File: src/rtl/fpga_clock_reset_mc.sv
// Multi-channel clock/reset conditioner: each channel gates its region clock, moves its reset
// while the clock is stopped, then restarts the clock. Adds soft-reset pulses and a minimum reset.
module fpga_clock_reset_mc #(
    parameter int unsigned NbCh          = 4,
    parameter int unsigned CeMargin      = 5,
    parameter int unsigned HoldMargin    = 5,
    parameter int unsigned SetupMargin   = 5,
    parameter int unsigned MinRstCycles  = 16,
    parameter logic        RstPol        = 1'b0,
    parameter int unsigned RstSyncStages = 2
) (
    input  logic            clk_in_i,
    input  logic            rst_in_ni,
    input  logic [NbCh-1:0] rst_req_i,
    input  logic [NbCh-1:0] pulse_req_i,
    output logic [NbCh-1:0] clk_en_o,
    output logic [NbCh-1:0] rst_out_o,
    output logic [NbCh-1:0] busy_o
);

    localparam int unsigned MaxCh     = (CeMargin > HoldMargin) ? CeMargin : HoldMargin;
    localparam int unsigned MaxMargin = (MaxCh > SetupMargin) ? MaxCh : SetupMargin;
    localparam int unsigned CntW      = $clog2(MaxMargin + 1);
    localparam int unsigned MinW      = $clog2(MinRstCycles + 1);

    typedef enum logic [1:0] {StIdle, StGate, StHold, StSetup} state_e;

    // Assertion is asynchronous; release is delayed through the synchroniser chain.
    logic [RstSyncStages-1:0] sync_q;
    logic                     rst_int_n;

    always_ff @(posedge clk_in_i or negedge rst_in_ni) begin
        if (!rst_in_ni) begin
            sync_q <= '0;
        end else begin
            sync_q <= {sync_q[RstSyncStages-2:0], 1'b1};
        end
    end

    assign rst_int_n = sync_q[RstSyncStages-1];

    for (genvar g = 0; g < NbCh; g++) begin : g_ch
        state_e            state_q, state_d;
        logic [CntW-1:0]   cnt_q, cnt_d, cnt_inc;
        logic [MinW-1:0]   min_q, min_d;
        logic              applied_q, applied_d;
        logic              tgt_q, tgt_d;
        logic              pend_q, pend_d;
        logic              clk_en_q;
        logic              target;
        logic              start;

        assign target  = rst_req_i[g] | pend_q | (min_q != '0);
        assign cnt_inc = (cnt_q == '1) ? cnt_q : cnt_q + CntW'(1);

        always_comb begin
            state_d   = state_q;
            cnt_d     = cnt_q;
            tgt_d     = tgt_q;
            applied_d = applied_q;
            pend_d    = pend_q;
            min_d     = min_q;
            start     = 1'b0;

            unique case (state_q)
                StIdle: begin
                    if (target != applied_q) begin
                        start   = 1'b1;
                        tgt_d   = target;
                        cnt_d   = '0;
                        state_d = StGate;
                    end
                end
                StGate: begin
                    if (cnt_q == CntW'(CeMargin - 1)) begin
                        cnt_d   = '0;
                        state_d = StHold;
                    end else begin
                        cnt_d = cnt_inc;
                    end
                end
                StHold: begin
                    if (cnt_q == CntW'(HoldMargin - 1)) begin
                        cnt_d     = '0;
                        applied_d = tgt_q;
                        state_d   = StSetup;
                    end else begin
                        cnt_d = cnt_inc;
                    end
                end
                StSetup: begin
                    if (cnt_q == CntW'(SetupMargin - 1)) begin
                        cnt_d   = '0;
                        state_d = StIdle;
                    end else begin
                        cnt_d = cnt_inc;
                    end
                end
                default: state_d = StIdle;
            endcase

            // A pending pulse is honoured once an assert sequence starts or reset is already held.
            if (pulse_req_i[g]) begin
                pend_d = ~(start & target);
            end else if ((start & target) | ((state_q == StIdle) & applied_q)) begin
                pend_d = 1'b0;
            end

            if ((applied_d & ~applied_q) | (pulse_req_i[g] & applied_q)) begin
                min_d = MinW'(MinRstCycles);
            end else if (applied_q && (min_q != '0)) begin
                min_d = min_q - MinW'(1);
            end
        end

        always_ff @(posedge clk_in_i or negedge rst_int_n) begin
            if (!rst_int_n) begin
                state_q   <= StIdle;
                cnt_q     <= '0;
                applied_q <= 1'b1;
                tgt_q     <= 1'b1;
                pend_q    <= 1'b0;
                min_q     <= MinW'(MinRstCycles);
                clk_en_q  <= 1'b1;
            end else begin
                state_q   <= state_d;
                cnt_q     <= cnt_d;
                applied_q <= applied_d;
                tgt_q     <= tgt_d;
                pend_q    <= pend_d;
                min_q     <= min_d;
                clk_en_q  <= (state_d == StIdle);
            end
        end

        assign clk_en_o[g]  = clk_en_q;
        assign rst_out_o[g] = applied_q ? RstPol : ~RstPol;
        assign busy_o[g]    = (state_q != StIdle);
    end

endmodule

File: config.mk
export PLATFORM = ihp-sg13g2
export DESIGN_NAME = fpga_clock_reset_mc
export DESIGN_NICKNAME = d
export VERILOG_FILES = /design/src/rtl/fpga_clock_reset_mc.sv
export SDC_FILE = /design/constraint.sdc
export NUM_CORES = 1
export LEC_CHECK = 0
export BUFFER_PORTS_ARGS = -buffer_cell sg13g2_buf_2
export CAP_MARGIN = 5
export CORE_MARGIN = 30
export CORE_UTILIZATION = 30
export CTS_CLUSTER_SIZE = 4
export DETAILED_ROUTE_END_ITERATION = 6
export PLACE_DENSITY_LB_ADDON = 0.05
export SLEW_MARGIN = 15
export SYNTH_ARGS = -nofsm -noshare
export SYNTH_HDL_FRONTEND = slang
export SYNTH_SLANG_ARGS = --single-unit
File: constraint.sdc
create_clock -name clk_in_i -period 1.5 [get_ports clk_in_i]
set_clock_uncertainty 0.15 [all_clocks]
set_input_delay 0.3 -clock clk_in_i [delete_from_list [all_inputs] [get_ports clk_in_i]]
set_output_delay 0.3 -clock clk_in_i [all_outputs]
set_load 0.01 [all_outputs]
File: ihp-sg13g2_excerpts/config.mk
# Excerpt of ihp-sg13g2/config.mk
# The design's config.mk overrides what is set with ?=.
export DONT_USE_CELLS += \
sg13g2_lgcp_1 \
sg13g2_sighold \
sg13g2_slgcp_1 \
sg13g2_dfrbp_2
export IO_PLACER_V ?= Metal2
export IO_PLACER_H ?= Metal3
export CORE_MARGIN ?= 17.5
export PLACE_DENSITY ?= 0.65
export MIN_ROUTING_LAYER    ?= Metal2
export MAX_ROUTING_LAYER    ?= Metal5
File: ihp-sg13g2_excerpts/tech.lef
# Excerpt of ihp-sg13g2/lef/sg13g2_tech.lef
LAYER Metal1
  TYPE ROUTING ;
  DIRECTION HORIZONTAL ;
  PITCH 0.42 ;
  WIDTH 0.16 ;
END Metal1
LAYER Metal2
  TYPE ROUTING ;
  DIRECTION VERTICAL ;
  PITCH 0.48 ;
  WIDTH 0.20 ;
END Metal2
LAYER Metal3
  TYPE ROUTING ;
  DIRECTION HORIZONTAL ;
  PITCH 0.42 ;
  WIDTH 0.20 ;
END Metal3
LAYER Metal4
  TYPE ROUTING ;
  DIRECTION VERTICAL ;
  PITCH 0.48 ;
  WIDTH 0.20 ;
END Metal4
LAYER Metal5
  TYPE ROUTING ;
  DIRECTION HORIZONTAL ;
  PITCH 0.42 ;
  WIDTH 0.20 ;
END Metal5
# Excerpt of ihp-sg13g2/lef/sg13g2_stdcell.lef
SITE CoreSite
  CLASS CORE ;
  SIZE 0.48 BY 3.78 ;
END CoreSite
File: ihp-sg13g2_excerpts/setRC.tcl
# Excerpt of ihp-sg13g2/setRC.tcl
# Resistance in kohm and capacitance in pF, per um of wire. Final timing uses extracted values instead.
set_layer_rc -layer Metal2 -resistance 2.53519E-03 -capacitance 1.69121E-04
set_layer_rc -layer Metal3 -resistance 1.54329E-03 -capacitance 1.82832E-04
set_layer_rc -layer Metal4 -resistance 6.31424E-04 -capacitance 1.66454E-04
set_layer_rc -layer Metal5 -resistance 6.84051E-04 -capacitance 8.57431E-05
set_wire_rc -signal -resistance 2.07259E-03 -capacitance 1.73072E-04
set_wire_rc -clock -resistance 2.48603E-03 -capacitance 1.44812E-04
File: ihp-sg13g2_excerpts/cells.lib
/* An excerpt, not the whole library; the values are those that the flow read. It holds, for a
   selection of cell families, the type with the most total area after synthesis (run 1). Some cells
   of the worst setup path after layout (run 1) are included. Delay tables are given for some arcs
   of that path, cut to the rows and columns near its slews and loads. Other cells, attributes and
   tables are omitted. */
/* ihp-sg13g2/lib/sg13g2_stdcell_typ_1p20V_25C.lib */
library (sg13g2_stdcell_typ_1p20V_25C) {
  delay_model : table_lookup;
  capacitive_load_unit (1,pf);
  leakage_power_unit : "1pW";
  time_unit : "1ns";
  voltage_unit : "1V";
  nom_temperature : 25;
  nom_voltage : 1.2;
  operating_conditions (sg13g2_stdcell_typ_1p20V_25C) {
    process : 1;
    temperature : 25;
    voltage : 1.2;
  }
  lu_table_template (TIMING_DELAY_7x7ds1) {
    variable_1 : input_net_transition;
    variable_2 : total_output_net_capacitance;
  }
  cell (sg13g2_a21oi_1) {
    area : 9.072;
    cell_leakage_power : 114.477;
    pin (Y) {
      direction : "output";
      function : "!((A1*A2)+B1)";
    }
    pin (A1) {
      direction : "input";
      capacitance : 0.00301392;
    }
    pin (A2) {
      direction : "input";
      capacitance : 0.00304949;
    }
    pin (B1) {
      direction : "input";
      capacitance : 0.00287829;
    }
  }
  cell (sg13g2_buf_2) {
    area : 9.072;
    pin (X) {
      direction : "output";
      function : "A";
      timing () {
        related_pin : "A";
        timing_sense : positive_unate;
        timing_type : combinational;
        cell_fall (TIMING_DELAY_7x7ds1) {
          index_1 ("0.0186, 0.0966");
          index_2 ("0.001, 0.0468, 0.078");
          values ( \
            "0.0610477, 0.122568, 0.157706", \
            "0.0973287, 0.160149, 0.195372" \
          );
        }
      }
    }
    pin (A) {
      direction : "input";
      capacitance : 0.00261926;
    }
  }
  cell (sg13g2_dfrbpq_1) {
    area : 48.9888;
    cell_leakage_power : 510.516;
    pin (Q) {
      direction : "output";
      function : "IQ";
      timing () {
        related_pin : "CLK";
        timing_sense : non_unate;
        timing_type : rising_edge;
        cell_fall (TIMING_DELAY_7x7ds1) {
          index_1 ("0.0186, 0.0966");
          index_2 ("0.001, 0.0234, 0.039");
          values ( \
            "0.154285, 0.209118, 0.243731", \
            "0.191894, 0.246853, 0.281603" \
          );
        }
      }
    }
    pin (CLK) {
      direction : "input";
      capacitance : 0.00276968;
    }
    pin (D) {
      direction : "input";
      capacitance : 0.00141962;
    }
    pin (RESET_B) {
      direction : "input";
      capacitance : 0.00508666;
    }
    ff (IQ,IQN) {
      clear : "RESET_B'";
      clocked_on : "CLK";
      next_state : "D";
    }
  }
  cell (sg13g2_inv_2) {
    area : 7.2576;
    pin (Y) {
      direction : "output";
      function : "!(A)";
      timing () {
        related_pin : "A";
        timing_sense : negative_unate;
        timing_type : combinational;
        cell_fall (TIMING_DELAY_7x7ds1) {
          index_1 ("0.0966, 0.174, 0.3294");
          index_2 ("0.001, 0.0468");
          values ( \
            "0.0342181, 0.117249", \
            "0.0429622, 0.15119", \
            "0.0539328, 0.201876" \
          );
        }
      }
    }
    pin (A) {
      direction : "input";
      capacitance : 0.00567488;
    }
  }
  cell (sg13g2_nand2_1) {
    area : 7.2576;
    cell_leakage_power : 81.2456;
    pin (Y) {
      direction : "output";
      function : "!(A*B)";
    }
    pin (A) {
      direction : "input";
      capacitance : 0.00288593;
    }
    pin (B) {
      direction : "input";
      capacitance : 0.00297812;
    }
  }
  cell (sg13g2_nor2_2) {
    area : 10.8864;
    pin (Y) {
      direction : "output";
      function : "!(A+B)";
      timing () {
        related_pin : "A";
        timing_sense : negative_unate;
        timing_type : combinational;
        cell_rise (TIMING_DELAY_7x7ds1) {
          index_1 ("0.0186, 0.0966");
          index_2 ("0.001, 0.0234");
          values ( \
            "0.0393946, 0.106203", \
            "0.0627281, 0.136898" \
          );
        }
      }
    }
    pin (A) {
      direction : "input";
      capacitance : 0.00580332;
    }
    pin (B) {
      direction : "input";
      capacitance : 0.00560432;
    }
  }
  cell (sg13g2_o21ai_1) {
    area : 9.072;
    cell_leakage_power : 126.64;
    pin (Y) {
      direction : "output";
      function : "!((A1+A2)*B1)";
    }
    pin (A1) {
      direction : "input";
      capacitance : 0.00337155;
    }
    pin (A2) {
      direction : "input";
      capacitance : 0.0033406;
    }
    pin (B1) {
      direction : "input";
      capacitance : 0.00320963;
    }
  }
}
* After elaboration in Yosys (flattened, before gate mapping)
Index checks and enable logic that the tools add are counted.
Cells by class: bitwise gates (word level) 40, $add $sub $neg 8, equal/unequal tests 32, muxes and demuxes 72, reduce and logical (&&, ||, !) cells 40
Operators with widths (count):
- $mux 5 | 8
- $mux 3 | 12
- $mux 2 | 16
- $pmux 2 s4 | 4
- $mux 1 | 28
- $eq 3x3->1 const B | 8
- $pmux 3 s2 | 4
- $reduce_bool 2->1 | 12
- $reduce_bool 5->1 | 4
- $sub 5x1->5 const B | 4
- $and 1x1->1 | 16
- $eq 2x2->1 const B | 8
- $logic_not 2->1 | 8
- $or 1x1->1 | 16
- $reduce_and 2->1 | 8
- $add 3x1->3 const B | 4
- $ne 3x2->1 const B | 4
- $reduce_or 3->1 | 4
- $eq 2x1->1 const B | 4
- $ne 2x2->1 const B | 4
- $not 1->1 | 8
- $logic_and 1x1->1 | 4
- $ne 1x1->1 | 4
Word-level totals: output and inout port bits 12, input port bits 10, bits in registers 58, word-level logic and storage cells 221

* Longest topological paths before layout
Gate-level depths: netlist (run 1).
depth in word-level cells 9, depth in mapped cells 5, mapped depth without buffers 5

* Least setup slack after synthesis (run 1)
Ideal clock, no wire load.
path kind input to register, start input port rst_req_i[0], end register g_ch[0].cnt_q[1], path buffers 0, setup time 0.138 ns, data arrival time 0.911 ns, path slack 0.301 ns, stages 4, data required time 1.212 ns, cell sequence or3_1 > or4_1 > xnor2_1 > a221oi_1
On the way: word-level cells in the longest chain between the ends 5
Ends and longest elaborated chain:
- start: declaration | RTL line 14 | input logic [NbCh-1:0] rst_req_i,
- $or 1x1->1 (2 in series) | RTL line 53 | assign target = rst_req_i[g] | pend_q | (min_q != '0);
- $ne 1x1->1 | RTL line 67 | if (target != applied_q) begin
- $ne 2x2->1 (no source line)
- $reduce_and 2->1 (no source line)
- end signal: assignment | RTL line 127 | cnt_q <= cnt_d;
- end: declaration | RTL line 44 | logic [CntW-1:0] cnt_q, cnt_d, cnt_inc;
No other way between the ends. A chain may end at the register's enable or synchronous reset.

* Worst setup path in the final report (run 1)
start register g_ch[2].state_q[1], end output port busy_o[2]
On the way: word-level cells in the longest chain between the ends 1
Ends and longest elaborated chain:
- start: declaration | RTL line 43 | state_e state_q, state_d;
- start signal: assignment | RTL line 118 | state_q <= StIdle;
- start signal: assignment | RTL line 126 | state_q <= state_d;
- $reduce_bool 2->1 | RTL line 138 | assign busy_o[g] = (state_q != StIdle);
- end: declaration | RTL line 18 | output logic [NbCh-1:0] busy_o
No other way between the ends.

* Use of the excerpt's cells after synthesis (run 1)
Instances and area:
- dfrbpq_1 | count 58, area 2841.4 µm²
- o21ai_1 | count 40, area 362.9 µm²
- a21oi_1 | count 31, area 281.2 µm²
- nand2_1 | count 22, area 159.7 µm²
- nor2_2 | count 4, area 43.5 µm²
- buf_2 | count 3, area 27.2 µm²
- other types (23) | count 169, area 1645.4 µm²
- all cells | count 327, area 5361.3 µm²

* Worst setup path after layout (run 1), arc by arc
Loads are pin plus wire capacitance. Wire resistance can move a delay away from a plain table lookup.
Start of the path: path kind register to output, clock arrival at the launching flip-flop 0.3254 ns
Arc by arc:
- dfrbpq_1 | arc CLK to Q, edges rise to fall, wire delay to the input 0.0000 ns, input transition 0.0304 ns, fanout 5, load 0.0257 pF, cell delay 0.2197 ns, output arrival 0.5451 ns
- nor2_2 | arc A to Y, edges fall to rise, wire delay to the input 0.0004 ns, input transition 0.0846 ns, fanout 5, load 0.0206 pF, cell delay 0.1228 ns, output arrival 0.6684 ns
- inv_2 | arc A to Y, edges rise to fall, wire delay to the input 0.0004 ns, input transition 0.1050 ns, fanout 7, load 0.0306 pF, cell delay 0.0901 ns, output arrival 0.7588 ns
- buf_2 | arc A to X, edges fall to fall, wire delay to the input 0.0003 ns, input transition 0.0709 ns, fanout 1, load 0.0129 pF, cell delay 0.1015 ns, output arrival 0.8606 ns
End of the path: data arrival time 0.8608 ns, data required time 1.0500 ns, path slack 0.1892 ns

==> metrics.md, run 1 <==
| Metric | Value |
|---|---|
| Count of endpoints failing hold in the final timing report | `0` |
| Switching fraction of total power | `between 20% and 30%` |
| # Max-Cap Violations | `0` |
| Yosys cell types | `29` |
| Cell type with the highest aggregate area in the netlist | `sg13g2_dfrbpq_1` |
| Number of tapcells | `0` |
| Power density over the cells | `~670 nW/µm²` |
| Std-Cell Core Area | `around 18000 µm²` |
| Clock group share of total power | `between 30% and 40%` |
| Routed length on Metal4 | `roughly 21 µm` |
| Buffer depth of the longest clock path | `2` |
| Effective utilization at floorplan | `a little under a third` |
| Syn Area/Cell | `16.4 µm²` |
| Combinational fraction of design power | `between 10% and 20%` |
| Worst setup SP type | `flip-flop` |
| Post-Route Utilization | `a little over a third` |
| Number of buffers created by CTS | `17` |
| Top FF cell, synth | `sg13g2_dfrbpq_1` |
| Max VDD drop | `2820 µV` |
| Residual DRC count | `0` |
| Flip-flop and latch count after synthesis | `58` |
| Wire length of the first global-routing pass | `between 10 and 15 mm` |
| Final Cycle Share | `approximately 87%` |
| Final Wtd Congestion | `approximately 0.49` |
| Critical path's top delay family | `flip-flops` |
| Number of detailed-routing iterations run before antenna repair | `4` |
| Sort of element at the end of the critical path | `output pin` |
| Worst hold path class | `flip-flop to flip-flop` |
| # placed instances | `360` |
| Buffer type at the clock tree root | `sg13g2_buf_4` |
| Register clock-pin slew on the reported worst setup and hold paths | `~0.03 ns` |
| Detailed-route via count | `2374` |
| Via count of the first global-routing pass | `between 2000 and 3000` |
| Synthesized netlist net count | `around 340` |
| Hold slack final | `around 0.047 ns` |
| Most common cell after layout, fill and taps aside | `sg13g2_dfrbpq_1` |
| Top-level port count | `22` |
| Design internal power | `around 3.3 mW` |
| Number of sinks on the clock net | `58` |
| Worst Path Max Fanout | `7` |
| Metal3 wire len | `between 4 and 5 mm` |
| Endpoint required time on the critical path | `roughly 1.1 ns` |
| Final Non-Filler Cells | `between 300 and 400` |
| Iter 0 DRT Violations | `roughly 110` |
| Clock tree from TritonCTS | `built` |
| Crit-path cells | `nor2_2, inv_2, buf_2` |
| CTS HTree Levels | `4` |
| Synth Cell Area | `between 5000 and 6000 µm²` |
| Wirelength per Cell | `around 23 µm` |
| Routed vias/inst | `6.07` |
| RSZ-0062 raised after global routing | `no` |
| Detailed-route wire length | `8.93 mm` |
| Number of pins exceeding their max-slew limit in the final report | `0` |
| Leading cell types in the layout, fill and taps excluded | `sg13g2_dfrbpq_1, sg13g2_o21ai_1, sg13g2_a21oi_1` |
| Pins over their fanout limit | `1` |
| Area share of the largest cell type after synthesis | `53.0%` |
| Actual slew at the worst max-slew pin | `around 0.28 ns` |
| Final setup violation count | `0` |
| Relative slew margins | `between 80% and 90%` |
| Area growth syn-to-layout | `14.9%` |
| Worst path slowest cell | `sg13g2_dfrbpq_1` |
| Post-route Metal2 wirelength | `about 4.8 mm` |
| Initial antenna violation count | `0` |
| Leak Pwr | `about 740 nW` |
| I/O Buffers | `21` |
| Portion of the post-synthesis area used by sequential elements | `53.0%` |
| Number of nets still failing antenna checks after routing | `0` |
| Number of antenna repair diodes | `0` |
| Layout net count | `slightly below 400` |
| Violations in the final reports | `max-fanout violations` |
| Cell Rows | `35` |
| Die outline area | `37500 µm²` |
| Run status | `finished with violations` |
| Area of the multi-input gates | `~2300 µm²` |
| Layout cell share with drive strength beyond 1 | `11.8%` |
| Instance count of the mapped netlist | `327` |
| GRT overflow | `0` |
| Critical path class | `flip-flop to output pin` |
| Post-DP HPWL | `6.52 mm` |
| Maximum number of pins on one net before global-route repair | `17` |
| Count of warnings emitted by yosys | `1` |
| Period minus WS final | `1.31 ns` |
| Height of the die | `just under 200 µm` |
| Max Clock Freq | `763 MHz` |
| Slowest stage delay, CP | `about 0.22 ns` |
| Fraction of power consumed by sequential logic | `slightly below 60%` |
| Cells taking the most area after synthesis | `sg13g2_dfrbpq_1, sg13g2_o21ai_1, sg13g2_a21oi_1` |
| Critical path arrival | `~0.86 ns` |
| Net switching power of the design | `846 µW` |
| Count of filler cells inserted in the layout | `around 1200` |
| Total Routing Usage GR | `under 10%` |
| Flip-flop and latch area | `between 2000 and 3000 µm²` |
| Final sum of negative setup slack | `0 ns` |
| CP bufs+invs | `2` |
| Overall power of the completed layout | `between 4 and 5 mW` |
| Overall die width | `a little under 200 µm` |
| Worst skew pair latency | `0.33 ns` |
-- registers in the layout, summed over array words and instances, names as in the netlist --
name            flops
g_ch.applied_q      4
g_ch.clk_en_q       4
g_ch.cnt_q         12
g_ch.min_q         20
g_ch.pend_q         4
g_ch.state_q        8
g_ch.tgt_q          4
sync_q              2
-- worst register-to-register path: cells and delay by family (launching register included) --
| family | cells | stage delay [ns] |
|---|---|---|
| and+or+nand+nor | 2 | 0.40 |
| xor gates and xnor gates | 1 | 0.15 |
| AOI/OAI and AO/OA | 1 | 0.17 |
| DFF | 1 | 0.22 |
-- worst paths after layout --
check                                        start                 to  slack, ns  cells after the start
worst max-delay path            g_ch[2].state_q[1]          busy_o[2]       0.19                      3
worst min-delay path                     sync_q[0]          sync_q[1]       0.05                      0
worst min register to register           sync_q[0]          sync_q[1]       0.05                      0
worst max register to register    g_ch[1].min_q[0]   g_ch[1].cnt_q[1]       0.26                      4
min in group asynchronous                sync_q[1]   g_ch[0].cnt_q[2]       0.24                      0
max in group asynchronous                sync_q[1]  g_ch[2].applied_q       0.52                      2
-- layer usage --
layer / track usage, % / part of all wire (%)
Metal5: 0 / 0
Metal4: 0 / 0.24
Metal3: 5.77 / 46
Metal2: 7.99 / 54
-- logic make-up after synthesis --
group / count (synthesis) / synth area share (%)
multiplexers: 2 / 0.677
XOR/XNOR: 13 / 3.52
AO/OA/AOI/OAI: 87 / 15.8
AND/OR/NAND/NOR: 132 / 22.8
buffers and inverters: 34 / 4.03
other: 1 / 0.135
flip-flops: 58 / 53.0
-- cells in the mapped netlist (3+ instances only) --
cell             number
sg13g2_nand2b_1      12
sg13g2_dfrbpq_1      58
sg13g2_buf_2          3
sg13g2_nor2_1        21
sg13g2_or2_1          8
sg13g2_inv_1         20
sg13g2_nor2b_1        8
sg13g2_o21ai_1       40
sg13g2_or3_1          6
sg13g2_nor3_1        10
sg13g2_nand3b_1       3
sg13g2_or4_1          3
sg13g2_nand2_1       22
sg13g2_nand4_1        3
sg13g2_a22oi_1        7
sg13g2_a221oi_1       8
sg13g2_and3_1         6
sg13g2_nor4_1         4
sg13g2_xor2_1         7
sg13g2_and2_1         5
sg13g2_a21oi_1       31
sg13g2_buf_1         11
sg13g2_nand3_1       16
sg13g2_xnor2_1        6
sg13g2_nor2_2         4
-- cell type report --
| cell class | instances | share of cell area (%) |
|---|---|---|
| clock buffers | 17 | 6.36 |
| clock inverters | 6 | 0.530 |
| inverters | 20 | 1.80 |
| flip-flops and latches | 58 | 46.1 |
| tie cells | 1 | 0.118 |
| multi-input cells | 234 | 37.3 |
| repair buffers | 55 | 7.75 |
-- per-stage QoR --
stage	cell area (µm²)	setup WS, ns
final	6160	0.189
after global routing	6160	0.0764
after CTS	6130	0.0569
after detailed placement	5640	0.155
after global placement	5640	0.163
after floorplan	5360	0.0210
-- repair_timing --
item / 4_1_cts / 5_1_grt
endpoints found under the setup margin: 1 / 1
endpoints found under the hold margin: 5 / 0
pin swaps: 0 / 1
hold buffers: 4 / 0
resized for setup: 1 / 0
setup buffers: 0 / 4
-- power by group through the flow --
stage	Combinational, mW	Clock (mW)	Sequential [mW]
3_3_place_gp	0.435	0	2.45
5_1_grt	0.499	1.37	2.46
4_1_cts	0.440	1.32	2.43
6_report	0.439	1.27	2.43
2_1_floorplan	0.333	0	2.42
3_5_place_dp	0.433	0	2.45
Note: power is estimated with default switching activity, not from simulation.
==> inputs of run 2 (changes only) <==
--- a/config.mk
+++ b/config.mk
@@ -5,10 +5,11 @@
 export SDC_FILE = /design/constraint.sdc
 export NUM_CORES = 1
 export LEC_CHECK = 0
+export ABC_AREA = 1
 export BUFFER_PORTS_ARGS = -buffer_cell sg13g2_buf_2
 export CAP_MARGIN = 5
 export CORE_MARGIN = 30
-export CORE_UTILIZATION = 30
+export CORE_UTILIZATION = 35
 export CTS_CLUSTER_SIZE = 4
 export DETAILED_ROUTE_END_ITERATION = 6
 export PLACE_DENSITY_LB_ADDON = 0.05
==> run 2 against run 1 <==
Via count is 8.8% lower. Worst hold slack got worse by 0.0036 ns. Register-to-register slack got worse by 0.08 ns. Clock power is essentially flat. Count of clock-buffer cells in the layout did not move. Critical path type unchanged. Sequential power shrank 14%. Sequential cell count stayed put. The flow still finishes with violations (max-fanout violations).
==> metrics.md, run 2 <==
| Metric | Value |
|---|---|
| Run status | `finished with violations` |
| Violations in the final reports | `max-fanout violations` |
| Top-level port count | `22` |
| Worst Path Max Fanout | `4` |
| Commonest cells in the netlist | `sg13g2_nand2_1, sg13g2_dfrbpq_1, sg13g2_inv_1, sg13g2_nand3_1` |
| Crit-path cells | `nor2_1, inv_1, buf_2` |
| Sort of element at the end of the critical path | `output pin` |
| Max Clock Freq | `about 740 MHz` |
| Endpoint required time on the critical path | `between 1 and 1.5 ns` |
| Area of the multi-input gates | `between 2000 and 2500 µm²` |
| Iter 0 DRT Violations | `37` |
| Final Wtd Congestion | `slightly below 0.5` |
| CP bufs+invs | `2` |
| Synthesized netlist net count | `around 350` |
| Wirelength per Cell | `19.1 µm` |
| CTS HTree Levels | `4` |
| Std-Cell Core Area | `around 15000 µm²` |
| Cells taking the most area after synthesis | `sg13g2_dfrbpq_1, sg13g2_nand2_1, sg13g2_nand3_1` |
| Top FF cell, synth | `sg13g2_dfrbpq_1` |
| Synth Cell Area | `roughly 5200 µm²` |
| I/O Buffers | `21` |
| Layout cell share with drive strength beyond 1 | `between 10% and 20%` |
| Instance count of the mapped netlist | `approximately 340` |
| Number of detailed-routing iterations run before antenna repair | `4` |
| Worst path slowest cell | `sg13g2_dfrbpq_1` |
| Largest register by flop count | `g_ch.min_q` |
| Pins over their fanout limit | `1` |
| Period minus WS final | `~1.4 ns` |
| Cell Rows | `32` |
| Area growth syn-to-layout | `13.7%` |
| Max reg flops | `20` |
| RSZ-0062 raised after global routing | `no` |
| Overall die width | `around 180 µm` |
| Most common cell in the netlist | `sg13g2_nand2_1` |
| Leading registers by flop count | `g_ch.min_q (20), g_ch.cnt_q (12), g_ch.state_q (8)` |
| Relative slew margins | `around nine tenths` |
| Flip-flop and latch count after synthesis | `58` |
| Height of the die | `around 180 µm` |
| Area share of the largest cell type after synthesis | `54.4%` |
| Portion of the post-synthesis area used by sequential elements | `between 50% and 60%` |
| Cell type with the highest aggregate area in the netlist | `sg13g2_dfrbpq_1` |
| Register-to-register path setup slack | `~0.18 ns` |
| Total Routing Usage GR | `~3.4%` |
| Leading cell types in the layout, fill and taps excluded | `sg13g2_nand2_1, sg13g2_inv_1, sg13g2_dfrbpq_1` |
| Detailed-route wire length | `roughly 7.6 mm` |
| Most common cell after layout, fill and taps aside | `sg13g2_nand2_1` |
| Clock tree from TritonCTS | `built` |
| Final sum of negative setup slack | `0 ns` |
| Layout net count | `403` |
| Post-CTS setup-driven buffer insertion count | `0` |
| Initial antenna violation count | `0` |
| Buffer depth of the longest clock path | `2` |
| Count of filler cells inserted in the layout | `940` |
| Syn Area/Cell | `between 15 and 20 µm²` |
| Routed vias/inst | `5.45` |
| Critical path class | `flip-flop to output pin` |
| Actual slew at the worst max-slew pin | `approximately 0.29 ns` |
| Final Cycle Share | `around nine tenths` |
| Pre-CTS worst setup slack | `around 0.17 ns` |
| Effective utilization at floorplan | `approximately 35%` |
| Register clock-pin slew on the reported worst setup and hold paths | `approximately 0.03 ns` |
| Maximum number of pins on one net before global-route repair | `17` |
| Number of nets still failing antenna checks after routing | `0` |
| GRT overflow | `0` |
| Number of antenna repair diodes | `0` |
| Worst skew pair latency | `around 0.33 ns` |
| Final setup violation count | `0` |
| Detailed-route via count | `~2200` |
| Worst hold path class | `input pin to flip-flop` |
| Via count of the first global-routing pass | `2354` |
| Max VDD drop | `around 7700 µV` |
| Number of tapcells | `0` |
| Critical path's top delay family | `buffers and inverters` |
| Power density over the cells | `roughly 600 nW/µm²` |
| Leak Pwr | `slightly below 600 nW` |
| Die outline area | `roughly 33000 µm²` |
| Worst-case setup margin in the final layout | `around 0.14 ns` |
| Worst setup SP type | `flip-flop` |
| Yosys cell types | `25` |
| Count of warnings emitted by yosys | `1` |
| Residual DRC count | `0` |
| Flip-flop and latch area | `2840 µm²` |
| Number of sinks on the clock net | `58` |
| Number of buffers created by CTS | `17` |
| Number of pins exceeding their max-slew limit in the final report | `0` |
| Post-DP HPWL | `between 5 and 6 mm` |
| Wire length of the first global-routing pass | `around 13 mm` |
| Slowest stage delay, CP | `approximately 0.19 ns` |
| # Max-Cap Violations | `0` |
| Count of endpoints failing hold in the final timing report | `0` |
| Buffer type at the clock tree root | `sg13g2_buf_4` |
| Critical path arrival | `0.91 ns` |
==> run 2: changes by cell type after synthesis, sizes merged, moves of 6 or more <==
cell	previous run	this run
inv	20	55
a221oi	8	0
nand2	22	72
a21oi	31	25
buf	14	6
nor2	25	33
nand3	16	36
or3	6	0
o21ai	40	15
nand2b	12	3
or2	8	0
and3	6	0
==> run 2: what timing repair did <==
item | 4_1_cts | 5_1_grt
gates resized for setup | 0 | 0
endpoints found under the hold margin | 5 | 0
hold buffers | 4 | 0
endpoints found under the setup margin | 0 | 0
==> run 2: per-stage QoR <==
stage | cells | util (%) | area [µm²] | hold slack, ns | power, mW
6_report | 397 | 40.3 | 5950 | 0.0433 | 3.56
5_1_grt | 397 | 40.3 | 5950 | 0.0310 | 3.71
4_1_cts | 397 | 40.3 | 5950 | 0.0401 | 3.60
3_5_place_dp | 370 | 37.0 | 5460 | 0.0359 | 2.31
3_3_place_gp | 370 | 37.0 | 5460 | 0.0380 | 2.31
2_1_floorplan | 344 | - | 5230 | 0.0336 | 2.26
==> run 2: metal layers <==
metal	global-route usage, %	vias to the layer above	wire, µm
Metal1	-	1251	-
Metal3	5.87	7	3570
Metal2	7.84	907	3990
Metal5	0	-	0
Metal4	0	0	13
==> run 2: worst register-to-register path: cells and delay by family, from the launching register on <==
family	cells	stage delay, ns
compound gates	1	0.07
flops	1	0.21
simple gates	7	0.75
==> run 2: final cells by class <==
class	instances	area share [%]
Sequential cell	58	47.8
Timing Repair Buffer	36	5.74
Inverter	55	5.04
Clock inverter	6	0.549
Tie cell	1	0.122
Clock buffer	17	6.59
Multi-Input combinational cell	224	34.2
==> run 2: logic make-up after synthesis <==
| kind of cell | after synthesis | synth area share (%) |
|---|---|---|
| xor+xnor | 12 | 3.33 |
| other cells | 1 | 0.139 |
| flops | 58 | 54.4 |
| buf+inv | 61 | 6.63 |
| compound gates | 46 | 8.33 |
| simple gates | 166 | 27.2 |
==> run 2: power breakdown <==
group | internal [mW] | switching, mW
clock | 0.813 | 0.445
combinational | 0.0961 | 0.111
sequential | 2.06 | 0.0328
==> run 2: worst paths after layout <==
path	start	to	cells after the start
max reg2reg	g_ch[1].min_q[0]	g_ch[1].pend_q	8
max	g_ch[0].state_q[0]	busy_o[0]	3
min reg2reg	sync_q[0]	sync_q[1]	0
min	pulse_req_i[0]	g_ch[0].pend_q	3
max in group asynchronous	sync_q[1]	g_ch[3].pend_q	2
min in group asynchronous	sync_q[1]	g_ch[2].min_q[4]	0
==> inputs of run 3 (changes only) <==
--- a/config.mk
+++ b/config.mk
@@ -5,7 +5,6 @@
 export SDC_FILE = /design/constraint.sdc
 export NUM_CORES = 1
 export LEC_CHECK = 0
-export ABC_AREA = 1
 export BUFFER_PORTS_ARGS = -buffer_cell sg13g2_buf_2
 export CAP_MARGIN = 5
 export CORE_MARGIN = 30
==> run 3 against run 2 <==
The flow still finishes with violations (max-fanout violations). Clock power is essentially flat. Sequential power grew 16%. Via count grew 9.0%. Combinational power grew 100%.
==> metrics.md, run 3 (synthesis results as in run 1) <==
| Metric | Value |
|---|---|
| Post-route Metal2 wirelength | `just under 5 mm` |
| Layout cell share with drive strength beyond 1 | `approximately an eighth` |
| Largest register by flop count | `g_ch.min_q` |
| Slowest stage delay, CP | `0.22 ns` |
| Hold slack final | `0.0437 ns` |
| Number of nets still failing antenna checks after routing | `0` |
| Final sum of negative setup slack | `0 ns` |
| Detailed-route wire length | `8.65 mm` |
| Area growth syn-to-layout | `13.8%` |
| Die outline area | `between 30000 and 40000 µm²` |
| RSZ-0062 raised after global routing | `no` |
| Max VDD drop | `between 10000 and 15000 µV` |
| Overall die width | `184 µm` |
| Buffer type at the clock tree root | `sg13g2_buf_4` |
| Worst-case reg-to-reg path depth | `4` |
| Startpoint of the worst register-to-register path | `g_ch[3].min_q[0]` |
| Register clock-pin slew on the reported worst setup and hold paths | `roughly 0.03 ns` |
| Critical path's top delay family | `flip-flops` |
| Post-Route Utilization | `between 40% and 50%` |
| Std-Cell Core Area | `between 10000 and 15000 µm²` |
| Worst skew pair latency | `0.33 ns` |
| Worst Path Max Fanout | `7` |
| Leading registers by flop count | `g_ch.min_q (20), g_ch.cnt_q (12), g_ch.state_q (8)` |
| Clock group share of total power | `a little under a third` |
| Wire length of the first global-routing pass | `around 14 mm` |
| Critical R2R Capture | `g_ch[3].cnt_q[1]` |
| Worst hold stages | `0` |
| Critical path class | `flip-flop to output pin` |
| Cell Rows | `32` |
| Initial antenna violation count | `0` |
| Routed vias/inst | `around 6.2` |
| Leak Pwr | `580 nW` |
| Worst hold path class | `flip-flop to flip-flop` |
| Combinational fraction of design power | `a little over a tenth` |
| I/O Buffers | `21` |
| Period minus WS final | `1.31 ns` |
| Crit-path cells | `nor2_2, inv_2, buf_2` |
| Endpoint required time on the critical path | `around 1.1 ns` |
| Launch point of the worst hold path | `sync_q[0]` |
| Max Clock Freq | `762 MHz` |
| Number of pins exceeding their max-slew limit in the final report | `0` |
| Count of endpoints failing hold in the final timing report | `0` |
| Switching fraction of total power | `between 20% and 30%` |
| Wirelength per Cell | `22.6 µm` |
| Number of detailed-routing iterations run before antenna repair | `4` |
| Final setup violation count | `0` |
| Power density over the cells | `675 nW/µm²` |
| Number of tapcells | `0` |
| Buffer depth of the longest clock path | `2` |
| Most common cell after layout, fill and taps aside | `sg13g2_dfrbpq_1` |
| Final Wtd Congestion | `about 0.48` |
| Detailed-route via count | `roughly 2400` |
| Maximum number of pins on one net before global-route repair | `17` |
| Clock tree from TritonCTS | `built` |
| Worst setup SP type | `flip-flop` |
| Critical path arrival | `0.86 ns` |
| Height of the die | `between 150 and 200 µm` |
| Max reg flops | `20` |
| Net switching power of the design | `roughly 830 µW` |
| Post-DP HPWL | `6.29 mm` |
| Via count of the first global-routing pass | `2462` |
| Worst-case setup margin in the final layout | `about 0.19 ns` |
| Number of buffers created by CTS | `17` |
| Violations in the final reports | `max-fanout violations` |
| Register-to-register path setup slack | `0.25 ns` |
| Leading cell types in the layout, fill and taps excluded | `sg13g2_dfrbpq_1, sg13g2_o21ai_1, sg13g2_a21oi_1` |
| Top-level port count | `22` |
| CTS HTree Levels | `4` |
| Metal3 wire len | `roughly 3.8 mm` |
| Sort of element at the end of the critical path | `output pin` |
| Actual slew at the worst max-slew pin | `approximately 0.45 ns` |
| Iter 0 DRT Violations | `slightly above 100` |
| Number of sinks on the clock net | `between 50 and 60` |
| Relative slew margins | `between 80% and 90%` |
| Design internal power | `3.29 mW` |
| Terminating pin of the worst hold path | `sync_q[1]` |
| Count of filler cells inserted in the layout | `938` |
| Final Cycle Share | `~87%` |
| GRT overflow | `0` |
| Residual DRC count | `0` |
| Effective utilization at floorplan | `a little over a third` |
| Routed length on Metal4 | `roughly 15 µm` |
| Fraction of power consumed by sequential logic | `between 50% and 60%` |
| Worst path slowest cell | `sg13g2_dfrbpq_1` |
| Number of antenna repair diodes | `0` |
| Pre-CTS worst setup slack | `~0.16 ns` |
| Pins over their fanout limit | `1` |
| Total Routing Usage GR | `3.67%` |
| # Max-Cap Violations | `0` |
| CP bufs+invs | `2` |
| Layout net count | `between 300 and 400` |
| Run status | `finished with violations` |
## run 3: cell count changes in the layout (fill, tap and decap cells not counted), moves of 9 or more
cell	change
sg13g2_nand3_1	-20
sg13g2_nand2b_1	+9
sg13g2_o21ai_1	+25
sg13g2_buf_1	+11
sg13g2_inv_1	-36
sg13g2_nand2_1	-46
## run 3: worst reg2reg max path: cells and delay by family, from the launching register on
family / cells / stage delay [ns]
DFF: 1 / 0.21
and+or+nand+nor: 2 / 0.44
xor gates and xnor gates: 1 / 0.14
AOI/OAI and AO/OA: 1 / 0.17
## run 3: how the worst max path moves through the flow
stage                       start                end  slack (ns)  cells past startpoint
6_report       g_ch[2].state_q[1]          busy_o[2]        0.19                      3
4_1_cts        g_ch[2].state_q[1]          busy_o[2]      0.0003                      3
2_1_floorplan           sync_q[1]  g_ch[0].applied_q        0.02                      0
3_5_place_dp         rst_req_i[0]   g_ch[0].cnt_q[1]        0.16                      5
3_3_place_gp         rst_req_i[0]   g_ch[0].cnt_q[1]        0.17                      5
5_1_grt        g_ch[2].state_q[1]          busy_o[2]        0.10                      3
## run 3: cell type report
| cell class | count | area (µm²) | share of cell area [%] |
|---|---|---|---|
| clock inverter | 6 | 32.7 | 0.535 |
| inverter | 20 | 111 | 1.81 |
| clock buffer | 17 | 392 | 6.42 |
| sequential | 58 | 2840 | 46.6 |
| tie | 1 | 7.26 | 0.119 |
| timing repair buffer | 47 | 421 | 6.90 |
| multi-input combinational | 234 | 2300 | 37.6 |
## run 3: layer usage
| layer | vias up | track usage [%] | part of all wire (%) |
|---|---|---|---|
| Metal5 | - | 0 | 0 |
| Metal4 | 0 | 0 | 0.17 |
| Metal3 | 6 | 6.29 | 44 |
| Metal2 | 1054 | 8.60 | 56 |
| Metal1 | 1299 | - | - |
## run 3: through the flow
stage | power, mW | instances | instance area (µm²)
3_3_place_gp | 2.87 | 355 | 5600
3_5_place_dp | 2.86 | 355 | 5600
6_report | 4.12 | 383 | 6100
5_1_grt | 4.31 | 383 | 6100
2_1_floorplan | 2.75 | 327 | 5360
4_1_cts | 4.15 | 382 | 6090
## run 3: what timing repair did
item / 4_1_cts / 5_1_grt
gates resized for setup: 0 / 1
hold endpoints to repair: 5 / 0
setup buffers: 0 / 1
hold buffers: 4 / 0
setup endpoints to repair: 0 / 1
## run 3: power by group through the flow
stage | combinational [mW] | clock (mW) | sequential (mW)
2_1_floorplan | 0.333 | 0 | 2.42
4_1_cts | 0.425 | 1.30 | 2.43
6_report | 0.426 | 1.26 | 2.43
5_1_grt | 0.490 | 1.36 | 2.45
3_5_place_dp | 0.419 | 0 | 2.44
3_3_place_gp | 0.419 | 0 | 2.45
